## src/rtl/led_sequencer.sv

```systemverilog
// One-hot LED step sequencer: rotate up/down, ping-pong and all-blink, active-low outputs.
// Optional PWM dimming of lit channels is compiled in when LED_PWM_EN is defined.
module led_sequencer #(
   parameter int CHANNELS  = 3,
   parameter int CNT_WIDTH = 32,
   parameter int PWM_BITS  = 8
) (
   input  logic                 clk,
   input  logic                 rst,
   input  logic                 en,
   input  logic [CNT_WIDTH-1:0] period,
   input  logic [1:0]           mode,
   input  logic [PWM_BITS-1:0]  duty,
   output logic [CHANNELS-1:0]  led,
   output logic                 step_pulse
);
   typedef enum logic [1:0] {
      MODE_UP    = 2'd0,
      MODE_DOWN  = 2'd1,
      MODE_PING  = 2'd2,
      MODE_BLINK = 2'd3
   } mode_t;

   // With a single channel the ping-pong ends coincide, so direction never flips.
   localparam bit MULTI = (CHANNELS > 1);

   mode_t                mode_sel;
   logic [CNT_WIDTH-1:0] cnt_reg, cnt_next;
   logic [CNT_WIDTH-1:0] period_last;
   logic [CHANNELS-1:0]  step_reg, step_next;
   logic [CHANNELS-1:0]  rot_left, rot_right;
   logic [CHANNELS-1:0]  lit;
   logic                 dir_reg, dir_next;
   logic                 phase_reg, phase_next;
   logic                 wrap, boundary, pwm_on;

   assign mode_sel    = mode_t'(mode);
   assign period_last = (period == '0) ? '0 : period - CNT_WIDTH'(1);
   assign wrap        = (cnt_reg >= period_last);
   assign boundary    = en & wrap;

   generate
      if (CHANNELS == 1) begin : g_single
         assign rot_left  = step_reg;
         assign rot_right = step_reg;
      end else begin : g_multi
         assign rot_left  = {step_reg[CHANNELS-2:0], step_reg[CHANNELS-1]};
         assign rot_right = {step_reg[0], step_reg[CHANNELS-1:1]};
      end
   endgenerate

   always_comb begin
      cnt_next   = cnt_reg;
      step_next  = step_reg;
      dir_next   = dir_reg;
      phase_next = phase_reg;
      if (boundary) begin
         cnt_next = '0;
         if (mode_sel != MODE_BLINK) phase_next = 1'b0;
         case (mode_sel)
            MODE_UP:   step_next = rot_left;
            MODE_DOWN: step_next = rot_right;
            MODE_PING: begin
               // Bounce off the ends without repeating the end channel.
               if (MULTI && dir_reg && step_reg[CHANNELS-1]) begin
                  dir_next  = 1'b0;
                  step_next = rot_right;
               end else if (MULTI && !dir_reg && step_reg[0]) begin
                  dir_next  = 1'b1;
                  step_next = rot_left;
               end else if (dir_reg) begin
                  step_next = rot_left;
               end else begin
                  step_next = rot_right;
               end
            end
            MODE_BLINK: phase_next = ~phase_reg;
            default:    step_next  = step_reg;
         endcase
      end else if (en) begin
         cnt_next = cnt_reg + CNT_WIDTH'(1);
      end
   end

   always_comb begin
      if (mode_sel == MODE_BLINK) lit = {CHANNELS{phase_reg}};
      else                        lit = step_reg;
   end

`ifdef LED_PWM_EN
   logic [PWM_BITS-1:0] pwm_cnt_reg;

   always_ff @(posedge clk or negedge rst) begin
      if (!rst) pwm_cnt_reg <= '0;
      else      pwm_cnt_reg <= pwm_cnt_reg + PWM_BITS'(1);
   end

   // All-ones duty means fully on, otherwise the compare would leave one dark slot.
   assign pwm_on = (&duty) | (pwm_cnt_reg < duty);
`else
   logic unused_duty;
   assign unused_duty = ^duty;
   assign pwm_on      = 1'b1;
`endif

   always_ff @(posedge clk or negedge rst) begin
      if (!rst) begin
         cnt_reg    <= '0;
         step_reg   <= CHANNELS'(1);
         dir_reg    <= 1'b1;
         phase_reg  <= 1'b0;
         step_pulse <= 1'b0;
         led        <= '1;
      end else begin
         cnt_reg    <= cnt_next;
         step_reg   <= step_next;
         dir_reg    <= dir_next;
         phase_reg  <= phase_next;
         step_pulse <= boundary;
         led        <= ~(lit & {CHANNELS{pwm_on}});
      end
   end
endmodule
```

## config.mk

```make
export PLATFORM = ihp-sg13g2
export DESIGN_NAME = led_sequencer
export DESIGN_NICKNAME = d
export VERILOG_FILES = /design/src/rtl/led_sequencer.sv
export SDC_FILE = /design/constraint.sdc
export NUM_CORES = 1
export LEC_CHECK = 0
export BUFFER_PORTS_ARGS = -buffer_cell sg13g2_buf_2
export CAP_MARGIN = 10
export CORE_AREA = 18 18 125 180
export CTS_CLUSTER_DIAMETER = 200
export DETAILED_ROUTE_END_ITERATION = 7
export DIE_AREA = 0 0 143 198
export PLACE_DENSITY = 0.61
export SLEW_MARGIN = 0
export SYNTH_ARGS = -nofsm -noshare
export SYNTH_HDL_FRONTEND = slang
export SYNTH_SLANG_ARGS = --single-unit
```

## constraint.sdc

```tcl
create_clock -name clk -period 2.7 [get_ports clk]
set_input_delay 0.405 -clock clk [delete_from_list [all_inputs] [get_ports clk]]
set_output_delay 0.405 -clock clk [all_outputs]
set_load 0.05 [all_outputs]
```

==> key figures, run 1 <==
Synthesis
  – Largest family of logic cells by synthesized area: simple AND/OR/NAND/NOR gates
  – Sequential share of the synthesized area: 26.4%
  – Net Count, Synth: 659
  – Largest cells by area after synthesis: dfrbpq_1 (26%), o21ai_1 (8.1%), xnor2_1 (5.1%)
  – Top cell type's share of synthesized area: 26.4%
  – Post-synth cell types: 35
  – Synth Instances: 614
  – Multiplexer share of the synthesized area: 2.14%
  – Post-synthesis xor/xnor area fraction: 6.48%
  – Most frequent cell after synthesis: o21ai_1
  – Synth top cells by count: o21ai_1 (68), nor2_1 (52), nand2_1 (49), inv_1 (47), a21oi_1 (42)
  – Compound-Gate Fraction of Synth Area: 19.8%
  – Seq cells post-synth: 41
  – Yosys top cell by area: dfrbpq_1
  – Mapped cell area: about 7600 sq um
  – Ys Warns: 1
  – Mean Syn Cell Area: roughly 12 sq um
  – Simple-gate area share of the yosys netlist: 34.6%
  – Synth Flop Type: dfrbpq_1

Placement
  – Gpl congestion: 0.500
  – Setup WS pre-CTS: -62.1 ps
  – I/O Buffers: 40
  – Cell area after placement: 8060 sq um
  – DP HPWL: 13400 microns

Die
  – Die Ht: 198 microns
  – Starting Density: 45.0%
  – Tap Cells: 0
  – Width of the die: 143 microns
  – Site Rows: 42
  – Die area: 28300 sq um
  – I/O pins: 49
  – CORE AREA: 16900 sq um

Route
  – Via count: 4526
  – DRT Pass-1 Iters: 5
  – WL per Instance: ~23 microns
  – Post-route DRC: 0
  – Routed Metal4 length: 998 microns
  – Metal2 WL: 9390 microns
  – Routed Antenna Nets: 0
  – WL final: 16300 microns
  – WL Metal3: 5860 microns
  – DR iter-0 viols: around 370
  – Average via count per standard cell: roughly 6.5

Layout
  – Area grow syn2layout: 9.55%
  – Fin area: about 8300 sq um
  – Share of layout cells above drive strength 1: 12.7%
  – Largest register FFs: 32
  – FILL cells: 1059
  – Nets: between 700 and 800
  – Antenna Cells: 0

STA
  – Min Tclk post-route: 2530 ps
  – RSZ-0062 raised after global routing: no
  – Worst-Margin Slew: approximately 350 ps
  – Fmax: 395 MHz
  – Minimum hold slack: 331 ps
  – Max-fanout violation count: 0
  – Final worst slack: ~170 ps
  – Count of pins over their slew limit: 0
  – Final Cycle Share: 93.8%
  – Final Hold Viols: 0
  – Clock Skews: 4.88 ps
  – Headroom to the max-slew limit: 85.8%
  – Final setup viols: 0

GRT
  – Antenna violations before repair: 0
  – Vias in the first global route: ~4300
  – Metal4 Track Usage GR: 0.576%
  – Tot GR Track Use: 8.06%
  – First-pass GRT wire length: 26400 microns
  – Global route total overflow: 0
  – GRT Metal2 Usage: 23.2%
  – Largest net degree at the start of global routing: 9
  – Global routing usage on Metal3: 9.88%
  – Global routing's busiest layer: Metal2

Power and ir drop
  – Gate power share: between 20% and 30%
  – P_sw: 0.677 mW
  – Clock share of power: 19.1%
  – PD cells: 270 nW/um^2
  – Switching Share: 30.1%
  – Leakage Power: 565 nW
  – Total internal power: 1.57 mW
  – Peak VDD IR: 4250 uV
  – Sequential share of power: 52.7%

Status
  – Status: completed

Worst setup path
  – CP Class: in -> reg
  – Most frequent CP cell: a221oi_1
  – Crit-path cells: buf_2, nor4_2, nand4_1, buf_4, nor4_2, a221oi_1, or2_1, a221oi_1, buf_2, and3_2, and3_1, a221oi_1, buf_8, a221oi_1, buf_2, mux2_1
  – Cell with the largest stage delay on the worst path: a221oi_1
  – Crit end category: flop
  – Max incr delay on CP: approximately 190 ps
  – Startpoint types: primary input
  – Arr. time, crit path: 2590 ps
  – Critical Path RT: 2760 ps
  – Worst Path Max Fanout: 7

Clock network
  – Longest Clk Path Bufs: 2
  – Hold Buf Count CTS: 0
  – Clock latency on the worst-skew pair: 180 ps
  – Clock sink total: 41
  – CTS tree: done
  – Clock-pin slew on the worst setup and hold paths: roughly 30 ps
  – CTS buffer count: 9
  – Htree depth: 3
  – Clk root buf: buf_8

Run
  – Max_cap viols: 0

Min path
  – Worst min-delay path class: reg -> reg
## final timing paths
kind / start / end / slack (ps) / cells past startpoint
worst max-delay path: period[17] / step_reg[2]$_DFFE_PN0P_ / 170 / 16
worst min-delay path: phase_reg$_DFFE_PN0P_ / phase_reg$_DFFE_PN0P_ / 330 / 1
worst max register to register: cnt_reg[0]$_DFFE_PN0P_ / cnt_reg[30]$_DFFE_PN0P_ / 340 / 11
worst min register to register: phase_reg$_DFFE_PN0P_ / phase_reg$_DFFE_PN0P_ / 330 / 1
max in group asynchronous: rst / cnt_reg[6]$_DFFE_PN0P_ / 1670 / 3
min in group asynchronous: rst / cnt_reg[16]$_DFFE_PN0P_ / 470 / 1
## area by class of cell
class / count / area (sq um) / area share [%]
Multi-Input combinational cell: 469 / 4800 / 57.5
Sequential cell: 41 / 2010 / 24.1
Timing Repair Buffer: 120 / 1030 / 12.3
Inverter: 47 / 256 / 3.07
Clock buffer: 9 / 212 / 2.54
Clock inverter: 7 / 38.1 / 0.457
## worst max-delay path: cells and delay by family
kind                   cells  cell delay (ps)
AND/OR/NAND/NOR            6              890
buffers and inverters      5              570
AO/OA/AOI/OAI              4              540
multiplexers               1              160
## placed cells by master (no fill, tap or decap)
master	n
nor2_2	4
o21ai_1	68
buf_1	63
or2_1	13
xnor2_1	27
and3_1	4
mux2_1	9
buf_8	12
a21oi_1	42
a21o_1	12
a22oi_1	10
nor2_1	52
nand3_1	37
nor2b_1	11
and3_2	1
nand2b_1	16
and2_1	8
nand4_1	15
nand2_2	4
and4_1	7
nand3b_1	4
a221oi_1	16
dfrbpq_1	41
buf_4	2
inv_1	54
a21oi_2	1
buf_2	52
nand2_1	49
nor4_2	8
xor2_1	7
or4_1	4
or3_1	9
nor3_2	4
nor4_1	5
nor3_1	22
## layer usage
layer / vias to the layer above / share of wire [%]
Metal1: 2311 / -
Metal2: 2034 / 58
Metal3: 181 / 36
Metal4: 0 / 6.1
Metal5: - / 0
## stage by stage
stage | power [mW] | TNS, ps | util, % | std cells
2_1_floorplan | 1.65 | 0 | - | 614
3_3_place_gp | 1.80 | -169 | 47.7 | 676
3_5_place_dp | 1.82 | -456 | 47.7 | 676
4_1_cts | 2.26 | 0 | 49.1 | 692
5_1_grt | 2.39 | 0 | 49.3 | 693
6_report | 2.25 | 0 | 49.3 | 693
## power by group through the flow
stage / Combinational, mW / Sequential, mW / Clock, mW
global route: 0.722 / 1.21 / 0.464
floorplan: 0.542 / 1.11 / 0
finish: 0.635 / 1.18 / 0.429
global placement: 0.612 / 1.19 / 0
CTS: 0.633 / 1.19 / 0.438
detailed placement: 0.631 / 1.19 / 0
## logic make-up (layout without fill, tap and decap cells)
kind of cell / count (synthesis) / in the layout
muxes: 9 / 9
AOI/OAI and AO/OA: 149 / 149
xor gates and xnor gates: 34 / 34
buffers and inverters: 104 / 183
and+or+nand+nor: 277 / 277
DFF: 41 / 41
## timing repair
item | 4_1_cts | 5_1_grt
setup endpoints to repair | 0 | 16
hold endpoints to repair | 0 | 0
gates resized for setup | 0 | 3
setup buffers | 0 | 1
(Power assumes the default switching activity.)
==> run 2: changes to the inputs <==
CORE_AREA = 18 18 111 159   (was 18 18 125 180)
DIE_AREA = 0 0 129 177   (was 0 0 143 198)
PLACE_DENSITY = 0.79   (was 0.61)
==> key figures, run 2 (synthesis results as in run 1) <==
Worst setup path
  – Crit path depth: 16
  – Worst R2R Start: cnt_reg[1]$_DFFE_PN0P_
  – Reg2Reg Capture Point: cnt_reg[30]$_DFFE_PN0P_
  – Crit end category: flop
  – Family with the most delay on the worst path: compound AO/OA/AOI/OAI gates
  – Cell with the largest stage delay on the worst path: a21o_1
  – Arr. time, crit path: 2630 ps
  – Critical path launch point: period[15]
  – CP Class: in -> reg
  – Worst Setup EP: step_reg[0]$_DFFE_PN1P_
  – Crit-path cells: buf_2, nor4_2, nand4_1, buf_4, or3_1, o21ai_1, buf_1, o21ai_1, a21o_1, a221oi_1, buf_2, o21ai_1, a21o_1, a221oi_1, buf_2, mux2_1
  – Worst Path Max Fanout: 7
  – R2r worst-path depth: 11
  – Max incr delay on CP: 210 ps
  – Critical Path RT: 2750 ps
  – Startpoint types: primary input
  – Reg2reg setup slack: 330 ps
  – WP buf/inv: 5

GRT
  – First-pass GRT wire length: 25100 microns
  – Largest net degree at the start of global routing: 9
  – Global route total overflow: 0
  – Tot GR Track Use: 9.45%
  – Antenna violations before repair: 0
  – Vias in the first global route: 4099

Power and ir drop
  – PD cells: 273 nW/um^2
  – Peak VDD IR: about 2600 uV
  – Leakage Power: approximately 320 nW

Min path
  – Worst min-delay path class: reg -> reg

Die
  – Site Rows: 37
  – Die Ht: 177 microns
  – Tap Cells: 0
  – CORE AREA: 13000 sq um
  – I/O pins: 49
  – Starting Density: 58.8%
  – Width of the die: 129 microns
  – Die area: 22800 sq um

STA
  – Worst-Margin Slew: between 300 and 400 ps
  – Min Tclk post-route: approximately 2600 ps
  – Clock Skews: 4.25 ps
  – Setup TNS: 0 ps
  – Max-fanout violation count: 0
  – Headroom to the max-slew limit: 85.3%
  – Final Cycle Share: between 90% and 100%
  – Count of pins over their slew limit: 0
  – Final setup viols: 0
  – Fmax: 388 MHz
  – Final Hold Viols: 0

Layout
  – FILL cells: 746
  – Largest register FFs: 32
  – Final core occ: a little under two thirds
  – Commonest non-fill, non-tap cell in the layout: o21ai_1
  – Antenna Cells: 0
  – Area grow syn2layout: 7.82%
  – Commonest cells after routing, fill and taps aside: o21ai_1 (68), inv_1 (54), nor2_1 (52), buf_2 (52), nand2_1 (49)
  – Share of layout cells above drive strength 1: a little over an eighth
  – Nets: between 700 and 800

Route
  – Via count: 4528
  – Routed Antenna Nets: 0
  – WL per Instance: approximately 23 microns
  – DRT Pass-1 Iters: 5
  – DR iter-0 viols: 468
  – WL final: 15400 microns
  – Average via count per standard cell: 6.70
  – Post-route DRC: 0

Clock network
  – CTS tree: done
  – Htree depth: 3
  – CTS buffer count: 9
  – Clock latency on the worst-skew pair: between 150 and 200 ps
  – Clock sink total: 41
  – Clock-pin slew on the worst setup and hold paths: 30 ps
  – Longest Clk Path Bufs: 2
  – Clk root buf: buf_8

Placement
  – I/O Buffers: 40
  – Gpl congestion: approximately 0.48
  – DP HPWL: about 12000 microns

Run
  – Max_cap viols: 0

Status
  – Status: completed
run 2: cell count changes in the layout (fill, tap and decap cells not counted):
cell,change
nor3_2,+1
buf_8,-1
nor3_1,-1
buf_1,-16
run 2: cell type report:
cell class	instances	area (sq um)	share of cell area [%]
clock buffers	9	212	2.59
clock inverters	7	38.1	0.464
inverters	47	256	3.12
multi-input cells	469	4810	58.5
flip-flops and latches	41	2010	24.5
repair buffers	103	889	10.8
run 2: worst min path at each step:
stage / start / end / slack [ps] / depth (start not counted)
2_1_floorplan: dir_reg$_DFFE_PN1P_ / dir_reg$_DFFE_PN1P_ / 300 / 2
3_3_place_gp: phase_reg$_DFFE_PN0P_ / phase_reg$_DFFE_PN0P_ / 320 / 1
3_5_place_dp: phase_reg$_DFFE_PN0P_ / led[0]$_DFF_PN1_ / 320 / 2
5_1_grt: phase_reg$_DFFE_PN0P_ / phase_reg$_DFFE_PN0P_ / 340 / 1
6_report: phase_reg$_DFFE_PN0P_ / phase_reg$_DFFE_PN0P_ / 330 / 1
4_1_cts: phase_reg$_DFFE_PN0P_ / led[2]$_DFF_PN1_ / 330 / 2
run 2: report_power, final:
| group | internal [mW] | switching [mW] |
|---|---|---|
| Combinational | 0.263 | 0.374 |
| Clock | 0.253 | 0.166 |
| Sequential | 1.05 | 0.131 |
| Total | 1.57 | 0.671 |
run 2: through the flow:
step           area (sq um)  hold WS, ps  setup slack, ps  instances  total power, mW
4_1_cts                8090          333              144        664             2.23
5_1_grt                8210          343            -47.2        676             2.36
6_report               8210          331              123        676             2.24
2_1_floorplan          7620          297              290        614             1.65
3_3_place_gp           7840          322            -5.14        648             1.78
3_5_place_dp           7840          322            -33.0        648             1.81
run 2: metal layers:
layer	wire (microns)	vias to the layer above	global-route usage [%]
Metal1	-	2284	-
Metal2	8750	2024	27.6
Metal3	5450	218	11.6
Metal4	1180	2	0.384
Metal5	21	-	0
run 2: timing repair:
| item | in CTS | in global routing |
|---|---|---|
| hold buffers | 0 | 0 |
| resized for setup | 0 | 6 |
| setup buffers | 0 | 12 |
| endpoints found under the setup margin | 0 | 29 |
==> run 3: changes to the inputs <==
clock period = 2.6 ns   (was 2.7 ns; I/O delays follow)
==> key figures, run 3 (synthesis results as in run 1) <==
Layout
  – Commonest non-fill, non-tap cell in the layout: buf_1
  – Fin cells: 707
  – Largest register FFs: 32
  – Antenna Cells: 0
  – Area grow syn2layout: 12.2%
  – Share of layout cells above drive strength 1: 12.6%
  – FILL cells: 695
  – Commonest cells after routing, fill and taps aside: buf_1 (81), o21ai_1 (68), inv_1 (54)
  – Nets: 747

STA
  – Final Cycle Share: 97.2%
  – Final setup viols: 0
  – Worst-Margin Slew: approximately 270 ps
  – Final Hold Viols: 0
  – Min Tclk post-route: 2530 ps
  – Fmax: between 300 and 400 MHz
  – Count of pins over their slew limit: 0
  – Max-fanout violation count: 0
  – RSZ-0062 raised after global routing: yes
  – Headroom to the max-slew limit: 89.4%
  – Setup TNS: 0 ps
  – Clock Skews: approximately 5.4 ps

Die
  – I/O pins: 49
  – Die Ht: 177 microns
  – Die area: about 23000 sq um
  – Starting Density: between 50% and 60%
  – Site Rows: 37
  – Width of the die: 129 microns
  – CORE AREA: 13000 sq um
  – Tap Cells: 0

GRT
  – First-pass GRT wire length: around 26000 microns
  – Tot GR Track Use: 9.68%
  – Antenna violations before repair: 0
  – Vias in the first global route: 4266
  – Global route total overflow: 0
  – Largest net degree at the start of global routing: 9

Power and ir drop
  – PD cells: 275 nW/um^2
  – Total internal power: 1.64 mW
  – Clock share of power: 18.7%
  – Sequential share of power: 52.5%
  – Leakage Power: 318 nW
  – Switching Share: between 30 and 40%
  – P_sw: a little over 0.7 mW
  – Gate power share: 28.7%
  – Peak VDD IR: 5960 uV

Run
  – Max_cap viols: 0

Route
  – DR iter-0 viols: 569
  – DRT Pass-1 Iters: 7
  – Average via count per standard cell: 6.66
  – WL final: 15900 microns
  – Via count: 4710
  – Post-route DRC: 0
  – Routed Antenna Nets: 0
  – WL per Instance: 22.5 microns

Worst setup path
  – Arr. time, crit path: 2580 ps
  – Crit end category: flop
  – Worst Path Max Fanout: 8
  – Critical Path RT: approximately 2700 ps
  – CP Class: in -> reg
  – Startpoint types: primary input

Status
  – Status: completed

Clock network
  – Longest Clk Path Bufs: 2
  – Htree depth: 3
  – Clock sink total: 41
  – Clk root buf: buf_8
  – CTS buffer count: 9
  – Clock-pin slew on the worst setup and hold paths: 30 ps
  – CTS tree: done
  – Hold Buf Count CTS: 0
  – Clock latency on the worst-skew pair: 180 ps

Min path
  – Worst min-delay path class: reg -> reg

Placement
  – Gpl congestion: 0.498
  – DP HPWL: 12700 microns
  – I/O Buffers: 40
  – Placed Cells: 681
-- run 3: critical path, stage by stage --
cell and delay [ps]:
buf_16 60, nor4_2 190, nand4_1 170, buf_4 130
or3_2 240, o21ai_1 170, buf_2 130, o21ai_1 60
a21o_1 120, a221oi_1 190, o21ai_1 110, a21o_2 190
buf_1 90, a21oi_2 100, buf_8 120, buf_2 100
nor2_1 40
-- run 3: area by class of cell --
| type | instances | area, sq um | share of cell area, % |
|---|---|---|---|
| Multi-Input combinational cell | 469 | 4820 | 56.4 |
| Sequential cell | 41 | 2010 | 23.5 |
| Timing Repair Buffer | 134 | 1210 | 14.2 |
| Inverter | 47 | 256 | 2.99 |
| Clock buffer | 9 | 212 | 2.48 |
| Clock inverter | 7 | 38.1 | 0.446 |
-- run 3: repair_timing --
action	4_1_cts	5_1_grt
gates resized for setup	0	15
setup buffers	0	10
setup endpoints to repair	0	30
-- run 3: per-stage QoR --
step / area, sq um / setup slack (ps) / util, % / total power, mW / hold slack, ps
floorplan: 7620 / 205 / - / 1.72 / 297
global placement: 8100 / -79.3 / 62.5 / 1.86 / 323
detailed placement: 8100 / -91.7 / 62.5 / 1.89 / 324
CTS: 8350 / 89.4 / 64.5 / 2.33 / 333
global route: 8540 / -89.3 / 65.9 / 2.48 / 354
finish: 8540 / 73.2 / 65.9 / 2.35 / 335
-- run 3: power groups by stage --
stage	clock (mW)	combinational [mW]	sequential (mW)
after floorplan	0	0.563	1.15
after global placement	0	0.625	1.23
after detailed placement	0	0.652	1.23
after CTS	0.448	0.659	1.23
after global routing	0.473	0.755	1.25
final	0.439	0.674	1.23
-- run 3: final timing paths --
kind / cells past startpoint / end / startpoint / slack, ps
max in group asynchronous: 3 / led[0]$_DFF_PN1_ / rst / 1570
worst min register to register: 2 / dir_reg$_DFFE_PN1P_ / dir_reg$_DFFE_PN1P_ / 340
worst min-delay path: 2 / dir_reg$_DFFE_PN1P_ / dir_reg$_DFFE_PN1P_ / 340
worst max register to register: 12 / cnt_reg[29]$_DFFE_PN0P_ / cnt_reg[1]$_DFFE_PN0P_ / 290
min in group asynchronous: 1 / cnt_reg[25]$_DFFE_PN0P_ / rst / 470
worst max-delay path: 17 / cnt_reg[10]$_DFFE_PN0P_ / period[13] / 70
-- run 3: metal layers --
metal	up-vias	track usage (%)	routed length (microns)
Metal5	-	0	34
Metal4	5	0.727	1560
Metal3	282	11.9	5550
Metal2	2083	27.8	8760
Metal1	2340	-	-
